### src/rtl/seven_seg_pkg.sv
// Shared glyph constants and polarity helper for the seven-segment display driver.
package seven_seg_pkg;

    // Active-high segment patterns, bit order {g,f,e,d,c,b,a}
    localparam logic [6:0] GLYPH_0    = 7'h3F;
    localparam logic [6:0] GLYPH_1    = 7'h06;
    localparam logic [6:0] GLYPH_2    = 7'h5B;
    localparam logic [6:0] GLYPH_3    = 7'h4F;
    localparam logic [6:0] GLYPH_4    = 7'h66;
    localparam logic [6:0] GLYPH_5    = 7'h6D;
    localparam logic [6:0] GLYPH_6    = 7'h7D;
    localparam logic [6:0] GLYPH_7    = 7'h07;
    localparam logic [6:0] GLYPH_8    = 7'h7F;
    localparam logic [6:0] GLYPH_9    = 7'h6F;
    localparam logic [6:0] GLYPH_A    = 7'h77;
    localparam logic [6:0] GLYPH_B    = 7'h7C;
    localparam logic [6:0] GLYPH_C    = 7'h39;
    localparam logic [6:0] GLYPH_D    = 7'h5E;
    localparam logic [6:0] GLYPH_E    = 7'h79;
    localparam logic [6:0] GLYPH_F    = 7'h71;
    localparam logic [6:0] GLYPH_DASH = 7'h40;
    localparam logic [6:0] GLYPH_OFF  = 7'h00;

    // Converts an active-high pattern to the pin polarity of the display
    function automatic logic [6:0] apply_polarity(input logic [6:0] seg, input logic act_low);
        return act_low ? ~seg : seg;
    endfunction

endpackage

### src/rtl/seven_seg_glyph.sv
// Combinational hex nibble to active-high seven-segment glyph lookup.
module seven_seg_glyph
    import seven_seg_pkg::*;
(
    input  logic [3:0] nibble,
    output logic [6:0] glyph_c
);

    // Unknown nibbles fall through to the dash
    always_comb begin
        glyph_c = GLYPH_DASH;
        case (nibble)
            4'h0:    glyph_c = GLYPH_0;
            4'h1:    glyph_c = GLYPH_1;
            4'h2:    glyph_c = GLYPH_2;
            4'h3:    glyph_c = GLYPH_3;
            4'h4:    glyph_c = GLYPH_4;
            4'h5:    glyph_c = GLYPH_5;
            4'h6:    glyph_c = GLYPH_6;
            4'h7:    glyph_c = GLYPH_7;
            4'h8:    glyph_c = GLYPH_8;
            4'h9:    glyph_c = GLYPH_9;
            4'hA:    glyph_c = GLYPH_A;
            4'hB:    glyph_c = GLYPH_B;
            4'hC:    glyph_c = GLYPH_C;
            4'hD:    glyph_c = GLYPH_D;
            4'hE:    glyph_c = GLYPH_E;
            4'hF:    glyph_c = GLYPH_F;
            default: glyph_c = GLYPH_DASH;
        endcase
    end

endmodule

### src/rtl/seven_seg_scan_driver.sv
// Time-multiplexed N-digit seven-segment scan driver with tear-free frame updates,
// blanking, blinking, decimal points, leading-zero suppression and an anode ghost gap.
module seven_seg_scan_driver
    import seven_seg_pkg::*;
#(
    parameter int unsigned NUM_DIGITS   = 4,
    parameter int unsigned SCAN_DIV     = 50000,
    parameter int unsigned BLINK_FRAMES = 64,
    parameter bit          SEG_ACT_LOW  = 1'b1,
    parameter bit          AN_ACT_LOW   = 1'b1
) (
    input  logic                    clk,
    input  logic                    rst_n,
    input  logic                    load,
    input  logic [4*NUM_DIGITS-1:0] digits_in,
    input  logic [NUM_DIGITS-1:0]   dp_in,
    input  logic [NUM_DIGITS-1:0]   blank_mask,
    input  logic [NUM_DIGITS-1:0]   blink_mask,
    input  logic                    lz_en,
    output logic [6:0]              seg_out,
    output logic                    dp_out,
    output logic [NUM_DIGITS-1:0]   an_out,
    output logic                    frame_tick
);

    localparam int unsigned SCAN_W  = (SCAN_DIV > 1) ? $clog2(SCAN_DIV) : 1;
    localparam int unsigned PTR_W   = (NUM_DIGITS > 1) ? $clog2(NUM_DIGITS) : 1;
    localparam int unsigned BLINK_W = $clog2(BLINK_FRAMES) + 1;
    localparam int unsigned DIG_W   = 4 * NUM_DIGITS;

    localparam logic [SCAN_W-1:0]  SCAN_LAST  = SCAN_W'(SCAN_DIV - 1);
    localparam logic [PTR_W-1:0]   PTR_LAST   = PTR_W'(NUM_DIGITS - 1);
    localparam logic [BLINK_W-1:0] BLINK_LAST = BLINK_W'(BLINK_FRAMES - 1);

    typedef struct packed {
        logic [DIG_W-1:0]      digits;
        logic [NUM_DIGITS-1:0] dp;
        logic [NUM_DIGITS-1:0] blank;
        logic [NUM_DIGITS-1:0] blink;
    } frame_t;

    frame_t                  shadow_q, shadow_d;
    frame_t                  active_q, active_d;
    frame_t                  frame_in_c;
    logic [SCAN_W-1:0]       scan_cnt_q, scan_cnt_d;
    logic [PTR_W-1:0]        ptr_q, ptr_d;
    logic [BLINK_W-1:0]      blink_cnt_q, blink_cnt_d;
    logic                    blink_phase_q, blink_phase_d;
    logic                    slot_end_c, wrap_c;

    logic [3:0]              nibble_c;
    logic [6:0]              glyph_c;
    logic [NUM_DIGITS-1:0]   lz_dark_c;
    logic [NUM_DIGITS-1:0]   an_onehot_c;
    logic                    zero_run_c, dark_c, dp_sel_c;
    logic [6:0]              seg_d;
    logic                    dp_d;
    logic [NUM_DIGITS-1:0]   an_d;
    logic                    frame_tick_d;

    assign frame_in_c = {digits_in, dp_in, blank_mask, blink_mask};

    seven_seg_glyph u_glyph (
        .nibble  (nibble_c),
        .glyph_c (glyph_c)
    );

    // Scan/blink counters and shadow->active frame transfer on the wrap edge
    always_comb begin
        scan_cnt_d    = scan_cnt_q;
        ptr_d         = ptr_q;
        blink_cnt_d   = blink_cnt_q;
        blink_phase_d = blink_phase_q;
        shadow_d      = shadow_q;
        active_d      = active_q;
        frame_tick_d  = 1'b0;

        slot_end_c = (scan_cnt_q == SCAN_LAST);
        wrap_c     = slot_end_c && (ptr_q == PTR_LAST);

        scan_cnt_d = slot_end_c ? '0 : scan_cnt_q + SCAN_W'(1);
        if (slot_end_c) begin
            ptr_d = (ptr_q == PTR_LAST) ? '0 : ptr_q + PTR_W'(1);
        end

        if (load) begin
            shadow_d = frame_in_c;
        end

        // Taking shadow_d lets a load on the wrap edge bypass straight into active
        if (wrap_c) begin
            active_d     = shadow_d;
            frame_tick_d = 1'b1;
            if (blink_cnt_q == BLINK_LAST) begin
                blink_cnt_d   = '0;
                blink_phase_d = ~blink_phase_q;
            end else begin
                blink_cnt_d = blink_cnt_q + BLINK_W'(1);
            end
        end
    end

    // Digit selection, darkening rules and output pattern for the current slot
    always_comb begin
        nibble_c    = '0;
        dark_c      = 1'b0;
        dp_sel_c    = 1'b0;
        an_onehot_c = '0;
        lz_dark_c   = '0;
        zero_run_c  = lz_en;

        for (int k = NUM_DIGITS - 1; k >= 1; k--) begin
            zero_run_c   = zero_run_c & (active_q.digits[4*k +: 4] == 4'h0);
            lz_dark_c[k] = zero_run_c;
        end

        for (int k = 0; k < NUM_DIGITS; k++) begin
            if (ptr_q == PTR_W'(k)) begin
                nibble_c       = active_q.digits[4*k +: 4];
                dark_c         = active_q.blank[k] | (active_q.blink[k] & ~blink_phase_q)
                                 | lz_dark_c[k];
                dp_sel_c       = active_q.dp[k];
                an_onehot_c[k] = (scan_cnt_q != '0);
            end
        end

        seg_d = apply_polarity(dark_c ? GLYPH_OFF : glyph_c, SEG_ACT_LOW);
        dp_d  = (dp_sel_c & ~dark_c) ^ SEG_ACT_LOW;
        an_d  = an_onehot_c ^ {NUM_DIGITS{AN_ACT_LOW}};
    end

    always_ff @(posedge clk or negedge rst_n) begin
        if (!rst_n) begin
            scan_cnt_q    <= '0;
            ptr_q         <= '0;
            blink_cnt_q   <= '0;
            blink_phase_q <= 1'b1;
            shadow_q      <= '0;
            active_q      <= '0;
            seg_out       <= {7{SEG_ACT_LOW}};
            dp_out        <= SEG_ACT_LOW;
            an_out        <= {NUM_DIGITS{AN_ACT_LOW}};
            frame_tick    <= 1'b0;
        end else begin
            scan_cnt_q    <= scan_cnt_d;
            ptr_q         <= ptr_d;
            blink_cnt_q   <= blink_cnt_d;
            blink_phase_q <= blink_phase_d;
            shadow_q      <= shadow_d;
            active_q      <= active_d;
            seg_out       <= seg_d;
            dp_out        <= dp_d;
            an_out        <= an_d;
            frame_tick    <= frame_tick_d;
        end
    end

endmodule
### config.mk
export PLATFORM = asap7
export DESIGN_NAME = seven_seg_scan_driver
export DESIGN_NICKNAME = d
export VERILOG_FILES = /design/src/rtl/seven_seg_pkg.sv /design/src/rtl/seven_seg_glyph.sv /design/src/rtl/seven_seg_scan_driver.sv
export SDC_FILE = /design/constraint.sdc
export NUM_CORES = 1
export LEC_CHECK = 0
export BUFFER_PORTS_ARGS = -buffer_cell BUFx4_ASAP7_75t_R
export CORE_MARGIN = 0.5
export CORE_UTILIZATION = 35
export CORNER = TC
export DETAILED_ROUTE_END_ITERATION = 8
export PLACE_DENSITY = 0.65
export SYNTH_ARGS = -nofsm -noshare
export SYNTH_HDL_FRONTEND = slang
export SYNTH_SLANG_ARGS = --single-unit
### constraint.sdc
# times in ps, capacitances in fF
create_clock -name clk -period 598 [get_ports clk]
set_input_delay 0 -clock clk [delete_from_list [all_inputs] [get_ports clk]]
set_output_delay 0 -clock clk [all_outputs]
set_load 5 [all_outputs]
Word-level counts from Yosys, hierarchy flattened --
Memory sizes are Yosys's and may differ from the RTL's. Cells that the tools add are included.
Word-level totals: bits of input ports 32, memories kept 1, output and inout bits 13, flip-flop bits (word level) 95, bits in read-only memories 112
Operators by class: bitwise operators 20, add/subtract/negate cells 3, reductions and logical operators 7, multiplexer cells 22, equality and inequality tests 5
Memory list:
- (name not given) | depth 16, width 7, rd ports 1, clocked after Yosys merged registers in 0, wr ports 0, RTL line seven_seg_glyph.sv:12 | case (nibble)
Operators with widths (count):
- $mux W28 | 1
- $add A16 B1 Y16 const B | 1
- $eq A16 B16 Y1 const B | 1
- $mux W16 | 1
- $mux W4 | 4
- $reduce_bool A16 Y1 | 1
- $mux W7 | 2
- $mux W1 | 13
- $logic_not A4 Y1 | 3
- $and A1 B1 Y1 | 8
- $add A7 B1 Y7 const B | 1
- $eq A7 B6 Y1 const B | 1
- $not A7 Y7 | 1
- $or A1 B1 Y1 | 7
- $eq A2 B2 Y1 const B | 2
- $not A4 Y4 | 1
- $not A1 Y1 | 3
- $add A2 B1 Y2 const B | 1
- $eq A2 B1 Y1 const B | 1
- $logic_not A2 Y1 | 1
- $mux W2 | 1
- $reduce_and A2 Y1 | 1
- $logic_and A1 B1 Y1 | 1

Depth between registers and ports, before layout --
Gate-level depths: netlist of run 1.
depth in word-level cells 11, gate-level depth with buffers 7, mapped depth without buffers 5

Cells and area by module --
From an unflattened synthesis of run 1, not the netlist that was laid out.
Unflattened totals: cells, all modules 401, area total of the unflattened synthesis 65.610 um^2
By module, submodules not included:
- seven_seg_scan_driver | area an instance 62.300 um^2, cells an instance 370, seq. area each 36.013 um^2, instances 1
- seven_seg_glyph | area an instance 3.310 um^2, cells an instance 31, seq. area each 0.000 um^2, instances 1

Worst setup path after synthesis of run 1 --
OpenSTA, ideal clock, no wires.
path type register to register, from register scan_cnt_q[0], to register scan_cnt_q[15], setup time 18.5 ps, path slack 271.8 ps, arrival time 307.7 ps, required time 579.5 ps, path buffers 0, stages on the path, launching flop included 6, cells stage by stage DFFASRHQNx1 OR5x1 OR4x1 OR5x1 XOR2x2 AND2x4
On the way: cells in the longest elaborated chain, start to end 2, elaborated cells on any way between the ends 3, those cells by class add/sub (1); eq/ne (1); mux (1)
Ends and longest elaborated chain:
- start, declared | RTL line seven_seg_scan_driver.sv:45 | logic [SCAN_W-1:0] scan_cnt_q, scan_cnt_d;
- start signal, assigned | RTL line seven_seg_scan_driver.sv:145 | scan_cnt_q <= scan_cnt_d;
- $add A16 B1 Y16 / $eq A16 B16 Y1 (equally long branches) | RTL line seven_seg_scan_driver.sv:81, seven_seg_scan_driver.sv:78
- $mux W16 * | RTL line seven_seg_scan_driver.sv:81 | scan_cnt_d = slot_end_c ? '0 : scan_cnt_q + SCAN_W'(1);
- named net scan_cnt_d[15] | RTL line seven_seg_scan_driver.sv:45
Mark *: on every way through the listed nets, which the timed path passes. The rest lies on a longest branch. A chain may end at the register's enable or synchronous reset.

Final worst setup path of run 1 --
from register ptr_q[1], to register blink_cnt_q[5]
On the way: cells in the longest elaborated chain, start to end 2
Ends and longest elaborated chain:
- start, declared | RTL line seven_seg_scan_driver.sv:46 | logic [PTR_W-1:0] ptr_q, ptr_d;
- start signal, assigned | RTL line seven_seg_scan_driver.sv:146 | ptr_q <= ptr_d;
- $eq A2 B2 Y1 | RTL line seven_seg_scan_driver.sv:79 | wrap_c = slot_end_c && (ptr_q == PTR_LAST);
- $logic_and A1 B1 Y1 | RTL line seven_seg_scan_driver.sv:79
- end signal, assigned | RTL line seven_seg_scan_driver.sv:147 | blink_cnt_q <= blink_cnt_d;
- end, declared | RTL line seven_seg_scan_driver.sv:47 | logic [BLINK_W-1:0] blink_cnt_q, blink_cnt_d;
No other way between the ends.

==> impl_metrics.env, run 1 <==
export IMPL_status="finished, final reports clean"
export IMPL_crit_path_max_fanout=62
export IMPL_synth_cell_types=29
export IMPL_slew_violations=0
export IMPL_coreArea_um2=184
export IMPL_ys_ff_latch=95
export IMPL_leakagePower_nw=63.9
export IMPL_stdcell_count=726
export IMPL_critPathSlowestCell="DFFASRHQNx1"
export IMPL_rr_worst_depth=5
export IMPL_drt_iter0_markers=126
export IMPL_area_growth_pct=29.0
export IMPL_row_count=50
export IMPL_post_place_cells=619
export IMPL_r2r_end="blink_cnt_q[5]"
export IMPL_final_net_count=653
export IMPL_clock_skew_final_ps=5.04
export IMPL_crit_top_cell="OR3x1"
export IMPL_antenna_left=0
export IMPL_cp_data_required_time_ps=648
export IMPL_crit_buf_inv=1
export IMPL_hold_viol=0
export IMPL_grt_ovfl_total=0
export IMPL_rrSetupSlack_ps=216
export IMPL_portBuffers=44
export IMPL_cts_tree="built"
export IMPL_die_area_um2=215
export IMPL_path_clk_slew_ps=27
export IMPL_setup_ws_ps=216
export IMPL_peakVddDrop_v=0.00105
export IMPL_whs_ps=9.16
export IMPL_yosysSeqAreaShare_pct=55.2
export IMPL_root_buffer="BUFx4"
export IMPL_firstDrtPassIters=4
export IMPL_htree_levels=3
export IMPL_clock_sinks=95
export IMPL_n_antenna_cell=0
export IMPL_r2r_start="ptr_q[1]"
export IMPL_critPathLaunchType="register"
export IMPL_fin_setup_tns_ps=0
export IMPL_fmax_mhz=2620
export IMPL_dp_slack_ps=239
export IMPL_critPathLaunch="ptr_q[1]"
export IMPL_dr_wl_m3_um=581
export IMPL_wl_mm=1.14
export IMPL_hp_class="primary input to asynchronous set/reset pin"
export IMPL_grtUsageTotal_pct=6.84
export IMPL_ios=45
export IMPL_p_per_area_mw_per_mm2=3340
export IMPL_grt_pass1_vias=4169
export IMPL_grt_max_degree=63
export IMPL_gp_congestion=0.503
export IMPL_drc=0
export IMPL_fin_area_um2=84.2
export IMPL_numCtsBuffers=9
export IMPL_die_y_um=14.7
export IMPL_dpl_instance_area_um2=75.6
export IMPL_avgSynthCellArea_um2=0.164
export IMPL_tightest_slew_ps=225
export IMPL_detail_route_wl_per_cell_um=1.56
export IMPL_wl_m2_um=467
export IMPL_cp_end_kind="register"
export IMPL_rsz0062_at_grt="false"
export IMPL_crit_path_max_incr_delay_ps=121
export IMPL_setup_viol=0
export IMPL_netlist_area_um2=65.3
export IMPL_final_core_utilization_pct=45.8
export IMPL_layout_common_cells="DFFASRHQNx1, TIEHIx1, BUFx2"
export IMPL_power_mw=0.281
export IMPL_arrival_ps=432
export IMPL_cp_num_cells=5
export IMPL_crit_type="register to register"
export IMPL_num_vias=4420
export IMPL_fin_crit_sh_pct=63.9
export IMPL_crit_end="blink_cnt_q[5]"
export IMPL_start_util_pct=35.5
export IMPL_dp_hpwl_um=768
export IMPL_drive_gt1_share_pct=41.7
export IMPL_via_per_inst=6.09
export IMPL_finalCriticalPeriod_ps=382
export IMPL_insertion_delay_ps=66
export IMPL_relSlewSlack_pct=29.6
export IMPL_max_cap_violations=0
export IMPL_crit_chain="OR2x2 > OR3x1 > BUFx6f > OR3x1 > XOR2x2"
export IMPL_netlist_instances=398
export IMPL_critPathTopFamily="simple AND/OR/NAND/NOR gates"
export IMPL_dr_wl_m4_um=58
export IMPL_dieWidth_um=14.7
export IMPL_yosys_warnings=1
export IMPL_grt_pass1_wl_mm=1.90
export IMPL_clk_path_buf_depth=2
[report_power, final]
group          switching [mW]  internal (mW)
Sequential            0.00226          0.128
Clock                  0.0601         0.0526
Combinational          0.0183         0.0203
[tightest hold or removal path: stages]
cell   delay [ps]
BUFx2          13
BUFx2          15
BUFx2          15
BUFx4          25
BUFx3          42
[registers in the layout (all words and copies together), names as in the netlist]
name           count
scan_cnt_q        16
blink_phase_q      1
frame_tick         1
ptr_q              2
seg_out            7
blink_cnt_q        7
dp_out             1
an_out             4
shadow_q          28
active_q          28
[layout make-up]
cell class / count / area, um2
clock buffers: 15 / 1.72
clock inverters: 1 / 0.102
fillers: 911 / 99.6
inverters: 29 / 1.30
multi-input cells: 254 / 26.5
flip-flops and latches: 95 / 36.0
well taps: 100 / 2.92
tie cells: 95 / 4.16
repair buffers: 137 / 11.5
[cells in the mapped netlist]
library cell	count	area [um2]
AND2x2	12	1.05
AND3x1	12	1.05
OAI22x1	1	0.146
AOI211x1	3	0.525
NAND2x1	65	5.69
AO21x1	4	0.350
AND2x4	1	0.146
INVx2	1	0.0583
AOI21x1	3	0.350
INVx1	28	1.22
AND4x1	14	1.43
AND5x1	2	0.233
OAI21x1	8	0.933
XOR2x2	12	1.92
NOR2x1	3	0.262
BUFx2	16	1.17
DFFASRHQNx1	95	36.0
OR5x1	5	0.583
OR2x2	9	0.787
AO211x2	4	0.933
BUFx3	3	0.262
XNOR2x2	3	0.481
NAND3x1	1	0.160
OA21x2	57	5.82
TIEHIx1	1	0.0437
AO221x1	4	0.583
OR4x1	8	0.816
OR3x1	15	1.31
OA211x2	8	0.933
[how the worst min path moves through the flow]
stage             start  depth (start not counted)              to  slack, ps
2_1_floorplan     rst_n                          0       an_out[0]        -27
3_3_place_gp   dp_in[3]                          2    shadow_q[11]         35
3_5_place_dp   dp_in[3]                          2    shadow_q[11]         36
4_1_cts        dp_in[3]                          5    shadow_q[11]          8
5_1_grt        dp_in[3]                          5    shadow_q[11]          8
6_report          rst_n                          5  blink_cnt_q[3]          9
[cell families (layout without fill, tap and decap cells)]
family                 Yosys count  after routing  synth area share (%)
AND/OR/NAND/NOR                147            147                  20.7
flip-flops                      95             95                  55.2
AO/OA/AOI/OAI                   92             92                  16.2
buffers and inverters           48            182                  4.16
XOR/XNOR                        15             15                  3.69
other                            1             95                0.0670
[timing repair]
item,in CTS,in global routing
hold buffers,91,0
setup endpoints to repair,0,0
setup buffers,0,0
hold endpoints to repair,125,0
[layer usage]
layer  up-vias  GRT usage (%)  share of wire, %
M1        1708              -                 -
M2        2520           16.3                41
M3         161           13.5                51
M4          31           1.42               5.1
M5           0           2.40               2.5
M6           0              0                 0
M7           -              0                 0
No activity file was read; power rests on OpenSTA's default activity.
==> run 2: changes to the inputs <==
- PLACE_DENSITY: 0.65 -> 0.66
- clock period: 598 -> 310 ps (I/O delays scaled with it)
==> run 2 against run 1 <==
Effect of this change:
- the flow now finishes with violations (negative setup slack)
- sequential power grew 93%
- largest power group unchanged
- flip-flop and latch count did not move
- via count rose by 3.3%
==> impl_metrics.env, run 2 (synthesis results as in run 1) <==
export IMPL_status="finished with violations"
export IMPL_violations="negative setup slack"
export IMPL_r2r_end="blink_phase_q"
export IMPL_setup_ws_ps=-2.38
export IMPL_crit_path_max_incr_delay_ps=65
export IMPL_fin_setup_tns_ps=-2.99
export IMPL_num_vias=4566
export IMPL_n_antenna_cell=0
export IMPL_die_y_um=14.7
export IMPL_cp_end_kind="register"
export IMPL_clock_sinks=95
export IMPL_slew_violations=0
export IMPL_drive_gt1_share_pct=46.6
export IMPL_grt_max_degree=59
export IMPL_firstDrtPassIters=4
export IMPL_peakVddDrop_v=0.00259
export IMPL_post_place_cells=644
export IMPL_layout_common_cells="DFFASRHQNx1, TIEHIx1, BUFx2"
export IMPL_stdcell_count=756
export IMPL_critPathSlowestCell="DFFASRHQNx1"
export IMPL_detail_route_wl_per_cell_um=1.54
export IMPL_rrSetupSlack_ps=-2
export IMPL_rr_worst_depth=6
export IMPL_arrival_ps=362
export IMPL_clock_skew_final_ps=4.26
export IMPL_ios=45
export IMPL_via_per_inst=6.04
export IMPL_crit_type="register to register"
export IMPL_drc=0
export IMPL_reg_top3="active_q: 28 flops, shadow_q: 28 flops, scan_cnt_q: 16 flops"
export IMPL_setup_viol=2
export IMPL_insertion_delay_ps=66
export IMPL_grt_ovfl_total=0
export IMPL_dpl_instance_area_um2=78.2
export IMPL_cts_tree="built"
export IMPL_die_area_um2=215
export IMPL_htree_levels=3
export IMPL_p_per_area_mw_per_mm2=5890
export IMPL_finalCriticalPeriod_ps=312
export IMPL_path_clk_slew_ps=28
export IMPL_root_buffer="BUFx4"
export IMPL_grt_pass1_wl_mm=1.96
export IMPL_grtUsageTotal_pct=6.98
export IMPL_cp_data_required_time_ps=359
export IMPL_r2r_start="scan_cnt_q[14]"
export IMPL_rsz0062_at_grt="true"
export IMPL_portBuffers=44
export IMPL_hp_class="primary input to asynchronous set/reset pin"
export IMPL_fin_crit_sh_pct=101
export IMPL_max_cap_violations=0
export IMPL_relSlewSlack_pct=40.0
export IMPL_final_net_count=683
export IMPL_row_count=50
export IMPL_gp_congestion=0.511
export IMPL_crit_top_cell="OR5x1"
export IMPL_wl_mm=1.17
export IMPL_drt_iter0_markers=124
export IMPL_critPathTopFamily="simple AND/OR/NAND/NOR gates"
export IMPL_numCtsBuffers=9
export IMPL_crit_buf_inv=1
export IMPL_antenna_left=0
export IMPL_fin_area_um2=87.8
export IMPL_area_growth_pct=34.6
export IMPL_critPathLaunchType="register"
export IMPL_final_core_utilization_pct=47.8
export IMPL_crit_path_max_fanout=4
export IMPL_clk_path_buf_depth=2
export IMPL_fmax_mhz=3200
export IMPL_hold_viol=0
export IMPL_grt_pass1_vias=4371
export IMPL_crit_chain="OR5x1 > OR2x2 > OR3x2 > BUFx3 > OR5x1 > XNOR2x2"
export IMPL_tightest_slew_ps=192
export IMPL_start_util_pct=35.5
export IMPL_dp_hpwl_um=789
export IMPL_power_mw=0.517
export IMPL_dieWidth_um=14.7
export IMPL_leakagePower_nw=72.9
export IMPL_coreArea_um2=184
[run 2: worst max path at each step]
stage                              start             end  slack (ps)  cells after the start
final                     scan_cnt_q[14]   blink_phase_q          -2                      6
after global routing       scan_cnt_q[8]   blink_phase_q         -10                      6
after CTS                 scan_cnt_q[15]    active_q[22]           2                      6
after detailed placement   scan_cnt_q[8]    active_q[22]           4                      6
after global placement    scan_cnt_q[15]    active_q[23]           5                      6
after floorplan            scan_cnt_q[0]  scan_cnt_q[15]          -4                      5
[run 2: per-layer routing]
metal  part of all wire [%]  wire, um  global-route usage, %  vias up
M7                        0         0                      0        -
M6                        0         0                      0        0
M5                      2.0        23                   1.99        0
M4                      6.4        75                   1.51       26
M3                       51       595                   14.0      194
M2                       40       472                   16.7     2578
M1                        -         -                      -     1768
[run 2: what timing repair did]
action	4_1_cts	5_1_grt
endpoints found under the hold margin	110	0
hold buffers	91	0
resized for setup	1	14
pin swaps	0	4
gates cloned	0	1
setup buffers	0	4
endpoints found under the setup margin	16	28
[run 2: through the flow]
| step | hold slack, ps | setup slack (ps) |
|---|---|---|
| 4_1_cts | 5.36 | 1.51 |
| 3_3_place_gp | 33.4 | 5.17 |
| 5_1_grt | 5.73 | -9.54 |
| 3_5_place_dp | 32.8 | 3.67 |
| 2_1_floorplan | -26.7 | -4.24 |
| 6_report | 6.24 | -2.38 |
[run 2: worst min-delay path, delay by kind of cell]
kind,cells,cell delay [ps]
buf+inv,5,107
[run 2: final cells by class]
class | count | area (um2)
Fill cell | 908 | 95.9
Inverter | 29 | 1.30
Tap cell | 100 | 2.92
Clock inverter | 4 | 0.379
Sequential cell | 95 | 36.0
Tie cell | 95 | 4.16
Timing Repair Buffer | 167 | 14.6
Clock buffer | 12 | 1.14
Multi-Input combinational cell | 254 | 27.3
[run 2: power breakdown]
| part | leakage, nW | switching [mW] | internal [mW] |
|---|---|---|---|
| clock | 1.74 | 0.122 | 0.0694 |
| sequential | 15.2 | 0.00427 | 0.246 |
| combinational | 56.0 | 0.0356 | 0.0392 |
| total | 72.9 | 0.162 | 0.355 |
